<file path="src/rtl/instr_fetch.sv">
// Instruction fetch stage: PC generation, 1-cycle-latency IMEM reads,
// one-entry skid buffer for downstream stall, redirect with flush, and
// combinational field split of the presented instruction.
module instr_fetch #(
  parameter logic [31:0] RESET_PC = 32'h0000_0000,
  parameter int unsigned IMEM_AW  = 12
) (
  input  logic               clk,
  input  logic               rst,
  input  logic               stall,
  input  logic               redirect,
  input  logic [31:0]        redirect_pc,
  output logic               imem_rd_en,
  output logic [IMEM_AW-1:0] imem_addr,
  input  logic [31:0]        imem_rdata,
  output logic               instr_valid,
  output logic [31:0]        instr,
  output logic [31:0]        pc_out,
  output logic [6:0]         opcode,
  output logic [4:0]         rd,
  output logic [2:0]         funct3,
  output logic [4:0]         rs1,
  output logic [4:0]         rs2,
  output logic [6:0]         funct7,
  output logic [11:0]        imm12,
  output logic [19:0]        imm20
);

  localparam logic [31:0] NOP = 32'h0000_0013;

  logic [31:0] fetch_pc;
  logic        pending;
  logic [31:0] pend_pc;
  logic        skid_valid;
  logic [31:0] skid_instr;
  logic [31:0] skid_pc;
  logic        issue;
  logic        load;

  // Issue and output-load decisions for the current cycle
  always_comb begin
    issue = !rst && !redirect && !skid_valid && !(stall && instr_valid && pending);
    load  = !instr_valid || !stall;
  end

  assign imem_rd_en = issue;
  assign imem_addr  = fetch_pc[IMEM_AW+1:2];

  // PC, in-flight read, skid buffer and output register
  always_ff @(posedge clk) begin
    if (rst) begin
      fetch_pc    <= RESET_PC;
      pending     <= 1'b0;
      pend_pc     <= RESET_PC;
      skid_valid  <= 1'b0;
      skid_instr  <= NOP;
      skid_pc     <= RESET_PC;
      instr_valid <= 1'b0;
      instr       <= NOP;
      pc_out      <= RESET_PC;
    end else if (redirect) begin
      fetch_pc    <= redirect_pc & 32'hFFFF_FFFC;
      pending     <= 1'b0;
      skid_valid  <= 1'b0;
      instr_valid <= 1'b0;
      instr       <= NOP;
    end else begin
      pending <= issue;
      if (issue) begin
        pend_pc  <= fetch_pc;
        fetch_pc <= fetch_pc + 32'd4;
      end
      if (load) begin
        if (skid_valid) begin
          // Skid entry is older than any same-cycle response, so it goes first
          instr_valid <= 1'b1;
          instr       <= skid_instr;
          pc_out      <= skid_pc;
          skid_valid  <= pending;
          if (pending) begin
            skid_instr <= imem_rdata;
            skid_pc    <= pend_pc;
          end
        end else if (pending) begin
          instr_valid <= 1'b1;
          instr       <= imem_rdata;
          pc_out      <= pend_pc;
        end else begin
          instr_valid <= 1'b0;
          instr       <= NOP;
        end
      end else if (pending) begin
        skid_valid <= 1'b1;
        skid_instr <= imem_rdata;
        skid_pc    <= pend_pc;
      end
    end
  end

  assign opcode = instr[6:0];
  assign rd     = instr[11:7];
  assign funct3 = instr[14:12];
  assign rs1    = instr[19:15];
  assign rs2    = instr[24:20];
  assign funct7 = instr[31:25];
  assign imm12  = instr[31:20];
  assign imm20  = instr[31:12];

endmodule

</file>
<file path="config.mk">
export PLATFORM = ihp-sg13g2
export DESIGN_NAME = instr_fetch
export DESIGN_NICKNAME = d
export VERILOG_FILES = /design/src/rtl/instr_fetch.sv
export SDC_FILE = /design/constraint.sdc
export NUM_CORES = 1
export LEC_CHECK = 0
export ABC_CLOCK_PERIOD_IN_PS = 1700
export BUFFER_PORTS_ARGS = -buffer_cell sg13g2_buf_2
export CAP_MARGIN = 15
export CORE_MARGIN = 35
export CORE_UTILIZATION = 42
export DETAILED_ROUTE_END_ITERATION = 7
export PLACE_DENSITY = 0.69
export SYNTH_ARGS = -nofsm -noshare
export SYNTH_HDL_FRONTEND = slang
export SYNTH_SLANG_ARGS = --single-unit
</file>
<file path="constraint.sdc">
create_clock -name clk -period 1.7 [get_ports clk]
set_input_delay 0.51 -clock clk [delete_from_list [all_inputs] [get_ports clk]]
set_output_delay 0.51 -clock clk [all_outputs]
set_load 0.02 [all_outputs]
</file>
# Word level (Yosys, flattened, before mapping)
# Cells that the tools add are included.
dict set report totals {
  input_bits 68
  out_inout_bits 142
  word_cells 49
  reg_bits 195
}
dict set report classes {
  mux 17
  n_addsub 1
  eq_ne 1
  n_bitwise 1
  reduce_logical 19
}
# operator n
set op_table {}
lappend op_table {{$mux 32} 12}
lappend op_table {{$add 32x3->32 const B} 1}
lappend op_table {{$logic_not 1->1} 6}
lappend op_table {{$reduce_bool 2->1} 3}
lappend op_table {{$logic_and 1x1->1} 5}
lappend op_table {{$mux 1} 5}
lappend op_table {{$reduce_and 2->1} 2}
lappend op_table {{$reduce_and 3->1} 1}
lappend op_table {{$ne 2x2->1 const B} 1}
lappend op_table {{$reduce_or 2->1} 1}
lappend op_table {{$logic_or 1x1->1} 1}
lappend op_table {{$not 1->1} 1}

# Depth between registers and ports, before layout
# Gate-level depths: netlist of run 1.
dict set report depth {
  ltp_word 6
  depth_mapped 10
  ltp_nobuf 6
}

# Worst setup path before layout of run 1
# OpenSTA, ideal clock, no wires.
dict set report synth_timing {
  path_type {input port to output port}
  start {input port rst}
  end {output port imem_rd_en}
  stages 8
  n_path_buf 5
  required_ns 1.190
  arrival_ns 1.257
  setup_slack_ns -0.067
  cell_sequence {buf_4 -> nor3_1 -> nand2_1 -> buf_4 -> inv_1 -> buf_4 -> buf_8 -> buf_2}
}
dict set report synth_via {
  elab_chain_len 4
}
# element line
set synth_rtl {}
lappend synth_rtl {{start: declaration} 9} ;# input logic rst,
lappend synth_rtl {{$logic_not 1->1} 42} ;# issue = !rst && !redirect && !skid_valid && !(stall && instr_valid && pending);
lappend synth_rtl {{$logic_and 1x1->1 (3 in series)} 42}
lappend synth_rtl {{end: declaration} 13} ;# output logic imem_rd_en,
# No other way between the ends.

# Final worst setup path of run 1
dict set report layout_timing {
  start {register skid_valid}
  end {output port imem_rd_en}
}
dict set report layout_via {
  elab_chain_len 3
}
# element line
set layout_rtl {}
lappend layout_rtl {{start: declaration} 34} ;# logic skid_valid;
lappend layout_rtl {{start signal: assignment} 79} ;# skid_valid <= pending;
lappend layout_rtl {{$logic_not 1->1} 42}
lappend layout_rtl {{$logic_and 1x1->1 (2 in series)} 42}
# No other way between the ends.

==> metrics.md, run 1 <==
| Metric | Value |
|---|---|
| Fillers | 2,268 |
| Final ANT Viol Nets | 0 |
| Chip height | between 200 and 300 um |
| Max Fanout on Critical Path | 8 |
| Mapped Avg Cell Area | about 15 um^2 |
| Detailed-route via count | around 8,400 |
| Metal4 Track Usage GR | 0 |
| R2r startpoint | fetch_pc[5] |
| VDD IR-drop max | between 7 and 8 mV |
| Metal4 WL post-DR | 822 um |
| Clock Tree Buf Depth | 3 |
| DRT Metal2 WL | approximately 23,000 um |
| Total power | between 0.01 and 0.015 W |
| RSZ-0062 raised after global routing | false |
| Power density cells | between 400 and 500 mW/mm^2 |
| Clock Skew | around 22 ps |
| Yosys top cell by area | dfrbpq_1 |
| Largest net degree at the start of global routing | 17 |
| Hold_buf cts | 0 |
| TritonCTS Sinks | around 190 |
| Max-slew headroom | 0.886 |
| Hold Path Origin | skid_pc[21] |
| Leak | 1220 nW |
| Initial antenna violation count | 0 |
| Sequential area share after synthesis | 0.531 |
| Fmax | 640 MHz |
| Area of the multi-input gates | ~0.0066 mm^2 |
| Final period util | 0.919 |
| Number of detailed-route iterations in the first pass | 5 |
| DP HPWL | 32,700 um |
| CP Launch Type | flop |
| Worst setup path start | skid_valid |
| CTS clk-pin slew, worst paths | 30 ps |
| Initial Utilization | 0.433 |
| Vias per cell | approximately 5.4 |
| DRC viols | 0 |
| First-pass GRT wire length | just over 60,000 um |
| Overflow after GRT | 0 |
| Failing checks | fanout limit |
| Synth Warn # | 1 |
| WL/cell | between 20 and 30 um |
| #FFs+latches synth | about 190 |
| Yosys cell types | 28 |
| GR peak layer | Metal2 |
| Yosys top cell area share | 0.531 |
| Core ar. | 0.0398 mm^2 |
| Number of global-route vias before repair | about 8,400 |
| Clock Latency Late Sink | between 300 and 400 ps |
| Run status | finished, violations left |
| Port Buffers | approximately 210 |
| Final #Nets | 1,611 |
| N_taps | 0 |
| Share of cells above drive strength 1 | 0.184 |
| Hold Path Class | reg -> reg |
| Ant diodes | 0 |
| Num CTS Buffers | slightly below 50 |
| Root buffer cell | buf_8 |
| Area growth from synthesis to layout | 27.3% |
| Slew @ Worst Pin | approximately 290 ps |
| Post-Synthesis Cells | 1,123 |
| CTS tree | done |
| Final min period | roughly 1600 ps |
| Die area | about 0.074 mm^2 |
| Initial DRC Count | around 370 |
| Total Wirelength | 40,900 um |
| Final Wtd Congestion | roughly 0.55 |
| Core Util, Final | 0.551 |
| Final-report hold violation count | 0 |
| Metal2 Resource Use GR | 0.191 |
| Crit path DAT | roughly 1100 ps |
| Row cnt | 52 |
| Gr usage total | 0.0716 |
| Worst Path Required | approximately 1200 ps |
| Crit. End Element | primary output |
| FF+latch area | slightly above 0.009 mm^2 |
| Kind of critical path | reg -> out |
| Metal3 usage | 0.105 |
| Final-report setup violation count | 0 |
| Area contributors post-synth | dfrbpq_1 53%, nand2_1 9.6%, a21oi_1 8.1% |
| Setup TNS | 0 ps |
| Metal3 wire length | about 17,000 um |
| Die W | 273 um |
| Post-Syn Area | between 0.015 and 0.02 mm^2 |
| IO Count | 210 |
| Max-fanout violation count | 1 |
| Final Max Tran Viols | 0 |
| H-Tree Depth | 5 |
| Max-cap violations | 0 |
| WHS | slightly below 300 ps |
==> cells in the final DEF, fill, tap and decap left out, drive strengths merged, types with 16 or more instances in the layout <==
master and instances:
buf 407, nor3 45, nand2 229, a21oi 154
o21ai 41, nor2b 72, a22oi 16, tiehi 187
inv 21, nor2 81, a221oi 35, dfrbpq 187
==> cell usage after synthesis <==
cell type and instances:
mux2_1 12, and4_1 5, dfrbpq_1 187, tielo 1, or2_1 5, or3_1 2
nand2b_1 11, a21o_1 4, buf_1 155, nor4_1 3, nand2_1 229, a22oi_1 16
tiehi 1, a221oi_1 35, nor2_1 81, buf_8 4, o21ai_1 41, nor4_2 1
and2_1 5, inv_1 16, and3_1 4, a21oi_1 154, nor3_1 45, buf_4 3
nand4_1 10, nand3_1 7, buf_2 14, nor2b_1 72
==> cells by family (layout without fill, tap and decap cells) <==
family | after synthesis | after routing | share of synthesized area
AOI/OAI and AO/OA | 250 | 250 | 0.145
buffers and inverters | 192 | 428 | 0.0856
DFF | 187 | 187 | 0.531
muxes | 12 | 12 | 0.0126
other | 2 | 189 | 0.000842
and+or+nand+nor | 480 | 480 | 0.225
==> flip-flops by register name, summed over array words and instances, names as in the netlist <==
signal       flops
instr           32
skid_instr      32
fetch_pc        30
pc_out          30
pend_pc         30
skid_pc         30
instr_valid      1
pending          1
skid_valid       1
==> metal layers <==
metal,up-vias,share of wire
Metal3,142,0.40
Metal5,-,0
Metal4,0,0.020
Metal2,3726,0.57
Metal1,4503,-
==> critical path, stage by stage, from the launching register on <==
cell and delay (ps):
dfrbpq_2 230, nor3_2 130, nand2_1 110, inv_2 80, buf_2 130
==> stage by stage <==
step                      area (um^2)  worst slack [ps]  std cells
after floorplan                 18600              9.23       1310
after global placement          20400              4.21       1491
after detailed placement        20400              11.1       1491
after CTS                       21900              21.8       1545
after global routing            22000              41.1       1546
final                           22000               138       1546
==> layout make-up <==
type	instances	area share
clock buffers	49	0.0685
multi-input cells	742	0.301
inverters	16	0.00405
flip-flops and latches	187	0.417
tie cells	189	0.0625
repair buffers	358	0.145
clock inverters	5	0.00124
==> worst paths after layout <==
| path | slack (ps) | cells past startpoint | endpoint |
|---|---|---|---|
| worst min-delay path | 300 | 2 | skid_pc[21] |
| worst max-delay path | 140 | 4 | imem_rd_en |
| worst max register to register | 220 | 6 | fetch_pc[11] |
| worst min register to register | 300 | 2 | skid_pc[21] |
==> power by group <==
group	internal, W	switching (W)
clock	0.00280	0.00140
combinational	0.000220	0.000366
sequential	0.00607	0.0000565
total	0.00910	0.00182
==> repair_timing <==
item / 4_1_cts / 5_1_grt
setup endpoints to repair: 1 / 1
setup buffers: 0 / 1
cloned: 0 / 0
pin swaps: 0 / 1
gates resized for setup: 1 / 1
(Power assumes the default switching activity.)
==> run 2: changes to the inputs <==
- RECOVER_POWER: default -> 25
==> metrics.md, run 2 (synthesized netlist as in run 1, its figures left out) <==
| Metric | Value |
|---|---|
| Largest net degree at the start of global routing | 17 |
| RSZ-0062 raised after global routing | false |
| Power density cells | roughly 500 mW/mm^2 |
| Gr usage total | 0.0716 |
| Max-cap violations | 0 |
| Commonest cells after routing, fill and taps aside | 229 x nand2_1, 187 x tiehi, 186 x dfrbpq_1, 184 x buf_1, 161 x buf_2 |
| Kind of critical path | reg -> out |
| Placed instance area | about 0.020 mm^2 |
| Ant diodes | 0 |
| Fmax | roughly 640 MHz |
| Final ANT Viol Nets | 0 |
| Root buffer cell | buf_8 |
| Number of detailed-route iterations in the first pass | 5 |
| Max Fanout on Critical Path | 8 |
| Die W | around 270 um |
| Run status | finished, violations left |
| Initial DRC Count | roughly 360 |
| Clock Skew | between 20 and 25 ps |
| Hold Path End | skid_pc[21] |
| Most common cell after layout, fill and taps aside | nand2_1 |
| IO Count | 210 |
| Total Wirelength | 40,800 um |
| Final #Nets | about 1,600 |
| Hold Path Depth | 2 |
| WL/cell | ~26 um |
| Total power | ~0.011 W |
| Number of global-route vias before repair | 8,411 |
| Crit path DAT | between 1000 and 1500 ps |
| Slew @ Worst Pin | 281 ps |
| Overflow after GRT | 0 |
| Final Max Tran Viols | 0 |
| Hold Path Class | reg -> reg |
| Initial Utilization | 0.433 |
| Max-slew headroom | 0.888 |
| FF+latch area | roughly 0.009 mm^2 |
| Top Registers | instr (32), skid_instr (32) |
| DRT Metal2 WL | 23,500 um |
| Placed Cells incl. Taps | ~1,500 |
| Metal3 wire length | ~17,000 um |
| Num CTS Buffers | a little under 50 |
| Final-report hold violation count | 0 |
| Final instance area | 0.0218 mm^2 |
| Area of the multi-input gates | approximately 0.0066 mm^2 |
| Hold Path Origin | skid_pc[21] |
| Worst Path Required | between 1000 and 1500 ps |
| Cell Count, Final, Fillers Out | around 1,500 |
| Fillers | around 2,300 |
| Clock Latency Late Sink | ~380 ps |
| Leak | around 1200 nW |
| WHS | just under 300 ps |
| Critical Path Max Stage Delay | between 200 and 250 ps |
| VDD IR-drop max | between 7 and 8 mV |
| Final min period | about 1600 ps |
| Slowest cell on crit path | dfrbpq_2 |
| DRC viols | 0 |
| Clock Tree Buf Depth | 3 |
| Final Wtd Congestion | roughly 0.55 |
| Vias per cell | 5.41 |
| Share of cells above drive strength 1 | 0.147 |
| CP Buf/Inv Count | 2 |
| DP HPWL | about 33,000 um |
| Setup TNS | 0 ps |
| R2r setup slk | 210 ps |
| Crit. End Element | primary output |
| Detailed-route via count | between 8,000 and 9,000 |
| CP Launch Type | flop |
| CTS tree | done |
| Final period util | 0.916 |
| Row cnt | between 50 and 60 |
| Hold_buf cts | 0 |
| Die area | 0.0743 mm^2 |
| Core ar. | approximately 0.04 mm^2 |
| R2r startpoint | fetch_pc[5] |
| Failing checks | fanout limit |
| Final-report setup violation count | 0 |
| Cell family with most CP delay | simple AND/OR/NAND/NOR gates |
| TritonCTS Sinks | ~190 |
| Max-fanout violation count | 1 |
| N_taps | 0 |
| CTS clk-pin slew, worst paths | around 30 ps |
| First-pass GRT wire length | 61,000 um |
| Worst-path cell chain | nor3_2, nand2_1, inv_2, buf_2 |
| Metal4 WL post-DR | approximately 720 um |
| Reg2reg end | fetch_pc[11] |
| H-Tree Depth | 5 |
| Reg2Reg Depth | 6 |
| Port Buffers | between 200 and 250 |
| Area growth from synthesis to layout | 26.5% |
| Initial antenna violation count | 0 |
| Chip height | 273 um |
[run 2: layout make-up]
type / instances / area share
Clock buffer: 49 / 0.0689
Clock inverter: 5 / 0.00125
Inverter: 16 / 0.00408
Multi-Input combinational cell: 742 / 0.303
Sequential cell: 187 / 0.420
Tie cell: 189 / 0.0629
Timing Repair Buffer: 358 / 0.140
[run 2: where the power goes]
| part | internal (W) | total, W | switching, W |
|---|---|---|---|
| Sequential | 0.00607 | 0.00613 | 0.0000560 |
| Combinational | 0.000210 | 0.000575 | 0.000365 |
| Clock | 0.00280 | 0.00420 | 0.00140 |
| Total | 0.00909 | 0.0109 | 0.00182 |
[run 2: what timing repair did]
action / CTS / global route
setup endpoints to repair: 1 / 1
pin swaps: 0 / 1
gates resized for setup: 1 / 1
setup buffers: 0 / 1
[run 2: worst max-delay path by stage]
stage / end / depth (start not counted) / from
detailed placement: fetch_pc[16] / 9 / stall
global route: imem_rd_en / 4 / skid_valid
global placement: pc_out[15] / 7 / rst
CTS: imem_rd_en / 4 / skid_valid
finish: imem_rd_en / 4 / skid_valid
floorplan: imem_rd_en / 8 / rst
[run 2: tightest hold or removal path: cells and delay by family, from the launching register on]
kind / cells / cell delay [ps]
compound gates: 1 / 50
simple gates: 1 / 30
flops: 1 / 170
[run 2: layer usage]
metal | part of all wire | track usage | vias to the layer above
Metal2 | 0.58 | 0.191 | 3725
Metal5 | 0 | 0 | -
Metal3 | 0.41 | 0.105 | 129
Metal4 | 0.018 | 0 | 0
Metal1 | - | - | 4504
[run 2: stage by stage]
stage               setup slack [ps]  utilization
floorplan                       9.23            -
global placement                4.21        0.513
detailed placement              11.1        0.513
CTS                             21.8        0.551
global route                    41.7        0.548
finish                           143        0.548
==> run 3: changes to the inputs <==
- CORE_MARGIN: 35 -> 18
==> metrics.md, run 3 (synthesized netlist as in run 1, its figures left out) <==
| Metric | Value |
|---|---|
| Fmax | about 650 MHz |
| Critical Path Max Stage Delay | around 240 ps |
| CP Buf/Inv Count | 2 |
| Share of cells above drive strength 1 | 0.157 |
| TritonCTS Sinks | roughly 190 |
| Area growth from synthesis to layout | 25.9% |
| Max-fanout violation count | 1 |
| N_taps | 0 |
| Max-cap violations | 0 |
| Gr usage total | 0.0846 |
| Overflow after GRT | 0 |
| Final period util | 0.907 |
| Worst Path Required | 1190 ps |
| Final #Nets | approximately 1,600 |
| Die W | about 240 um |
| Commonest cells after routing, fill and taps aside | 228 x nand2_1, 187 x dfrbpq_1, 187 x tiehi, 186 x buf_2, 165 x buf_1 |
| Number of detailed-route iterations in the first pass | 4 |
| Max-slew headroom | 0.860 |
| Ant diodes | 0 |
| Clock Latency Late Sink | roughly 380 ps |
| Final-report hold violation count | 0 |
| DP HPWL | 28,700 um |
| Clock Tree Buf Depth | 3 |
| Vias per cell | 5.34 |
| Worst-path cell chain | nor3_2, nand2_2, inv_2, buf_2 |
| Crit. End Element | primary output |
| Metal4 Track Usage GR | 0.000683 |
| Slowest cell on crit path | dfrbpq_1 |
| Slew @ Worst Pin | between 300 and 400 ps |
| Failing checks | fanout limit |
| Core ar. | ~0.04 mm^2 |
| Power density cells | 502 mW/mm^2 |
| Core Util, Final | 0.536 |
| Metal3 usage | 0.129 |
| Final min period | between 1500 and 2000 ps |
| Kind of critical path | reg -> out |
| Port Buffers | slightly above 200 |
| Most common cell after layout, fill and taps aside | nand2_1 |
| Final Max Tran Viols | 0 |
| Number of global-route vias before repair | between 8,000 and 9,000 |
| Root buffer cell | buf_8 |
| VDD IR-drop max | about 18 mV |
| Worst Setup Slack, final | 158 ps |
| Hold_buf cts | 0 |
| Total Wirelength | ~37,000 um |
| H-Tree Depth | 5 |
| Chip height | ~240 um |
| Total power | between 0.01 and 0.015 W |
| Initial Utilization | 0.426 |
| IO Count | 210 |
| Final Wtd Congestion | approximately 0.53 |
| Run status | finished, violations left |
| Initial DRC Count | 375 |
| Clock Skew | a little over 10 ps |
| Cell family with most CP delay | flip-flops |
| Metal2 Resource Use GR | 0.218 |
| WHS | just under 300 ps |
| WL/cell | 23.8 um |
| Fillers | between 2,000 and 2,500 |
| Top Registers | instr (32), skid_instr (32) |
| CTS clk-pin slew, worst paths | approximately 30 ps |
| Final ANT Viol Nets | 0 |
| Post-Place Worst Slack | ~10 ps |
| DRC viols | 0 |
| Crit path DAT | 1030 ps |
| Setup TNS | 0 ps |
| Final-report setup violation count | 0 |
| RSZ-0062 raised after global routing | false |
| Row cnt | 53 |
| Num CTS Buffers | 49 |
| GR peak layer | Metal2 |
| Hold Path Class | reg -> reg |
| First-pass GRT wire length | between 50,000 and 60,000 um |
| Detailed-route via count | between 8,000 and 9,000 |
| Largest net degree at the start of global routing | 17 |
| CP Launch Type | flop |
| CTS tree | done |
| Initial antenna violation count | 0 |
| Max Fanout on Critical Path | 7 |
| Die area | 0.0570 mm^2 |
| Leak | roughly 1300 nW |
[run 3: cell types whose count changed in the layout (fill, tap and decap cells not counted), sizes merged]
cell,delta
buf,-4
[run 3: worst paths after layout]
path | start | endpoint | slack, ps | cells after the start
worst max register to register | fetch_pc[5] | fetch_pc[11] | 270 | 6
worst max-delay path | skid_valid | imem_rd_en | 160 | 4
worst min register to register | skid_pc[6] | skid_pc[6] | 300 | 2
worst min-delay path | skid_pc[6] | skid_pc[6] | 300 | 2
[run 3: repair_timing]
item / 4_1_cts / 5_1_grt
setup buffers: 0 / 0
gates resized for setup: 0 / 2
endpoints found under the setup margin: 0 / 1
[run 3: where the power goes]
| group | switching (W) | total, W | internal, W |
|---|---|---|---|
| sequential | 0.0000547 | 0.00613 | 0.00607 |
| combinational | 0.000361 | 0.000574 | 0.000213 |
| clock | 0.00141 | 0.00421 | 0.00280 |
| total | 0.00182 | 0.0109 | 0.00909 |
[run 3: stage by stage]
stage / instance area [um^2] / cells
floorplan: 18600 / 1310
global placement: 20300 / 1488
detailed placement: 20300 / 1488
CTS: 21800 / 1542
global route: 21700 / 1542
finish: 21700 / 1542
[run 3: final cells by class]
class,instances,area [um^2],share of cell area
sequential,187,9160,0.422
multi-input combinational,742,6610,0.304
timing repair buffer,354,2960,0.136
clock buffer,49,1500,0.0693
tie,189,1370,0.0632
inverter,16,88.9,0.00409
clock inverter,5,27.2,0.00125
[run 3: routing by layer]
metal	vias up	routed length, um	part of all wire
Metal1	4494	-	-
Metal2	3644	20700	0.56
Metal3	101	15400	0.42
Metal4	0	570	0.016
Metal5	-	0	0
[run 3: tightest hold or removal path, delay by kind of cell (launching register included)]
kind	cells	cell delay, ps
flops	1	170
compound gates	1	50
simple gates	1	30
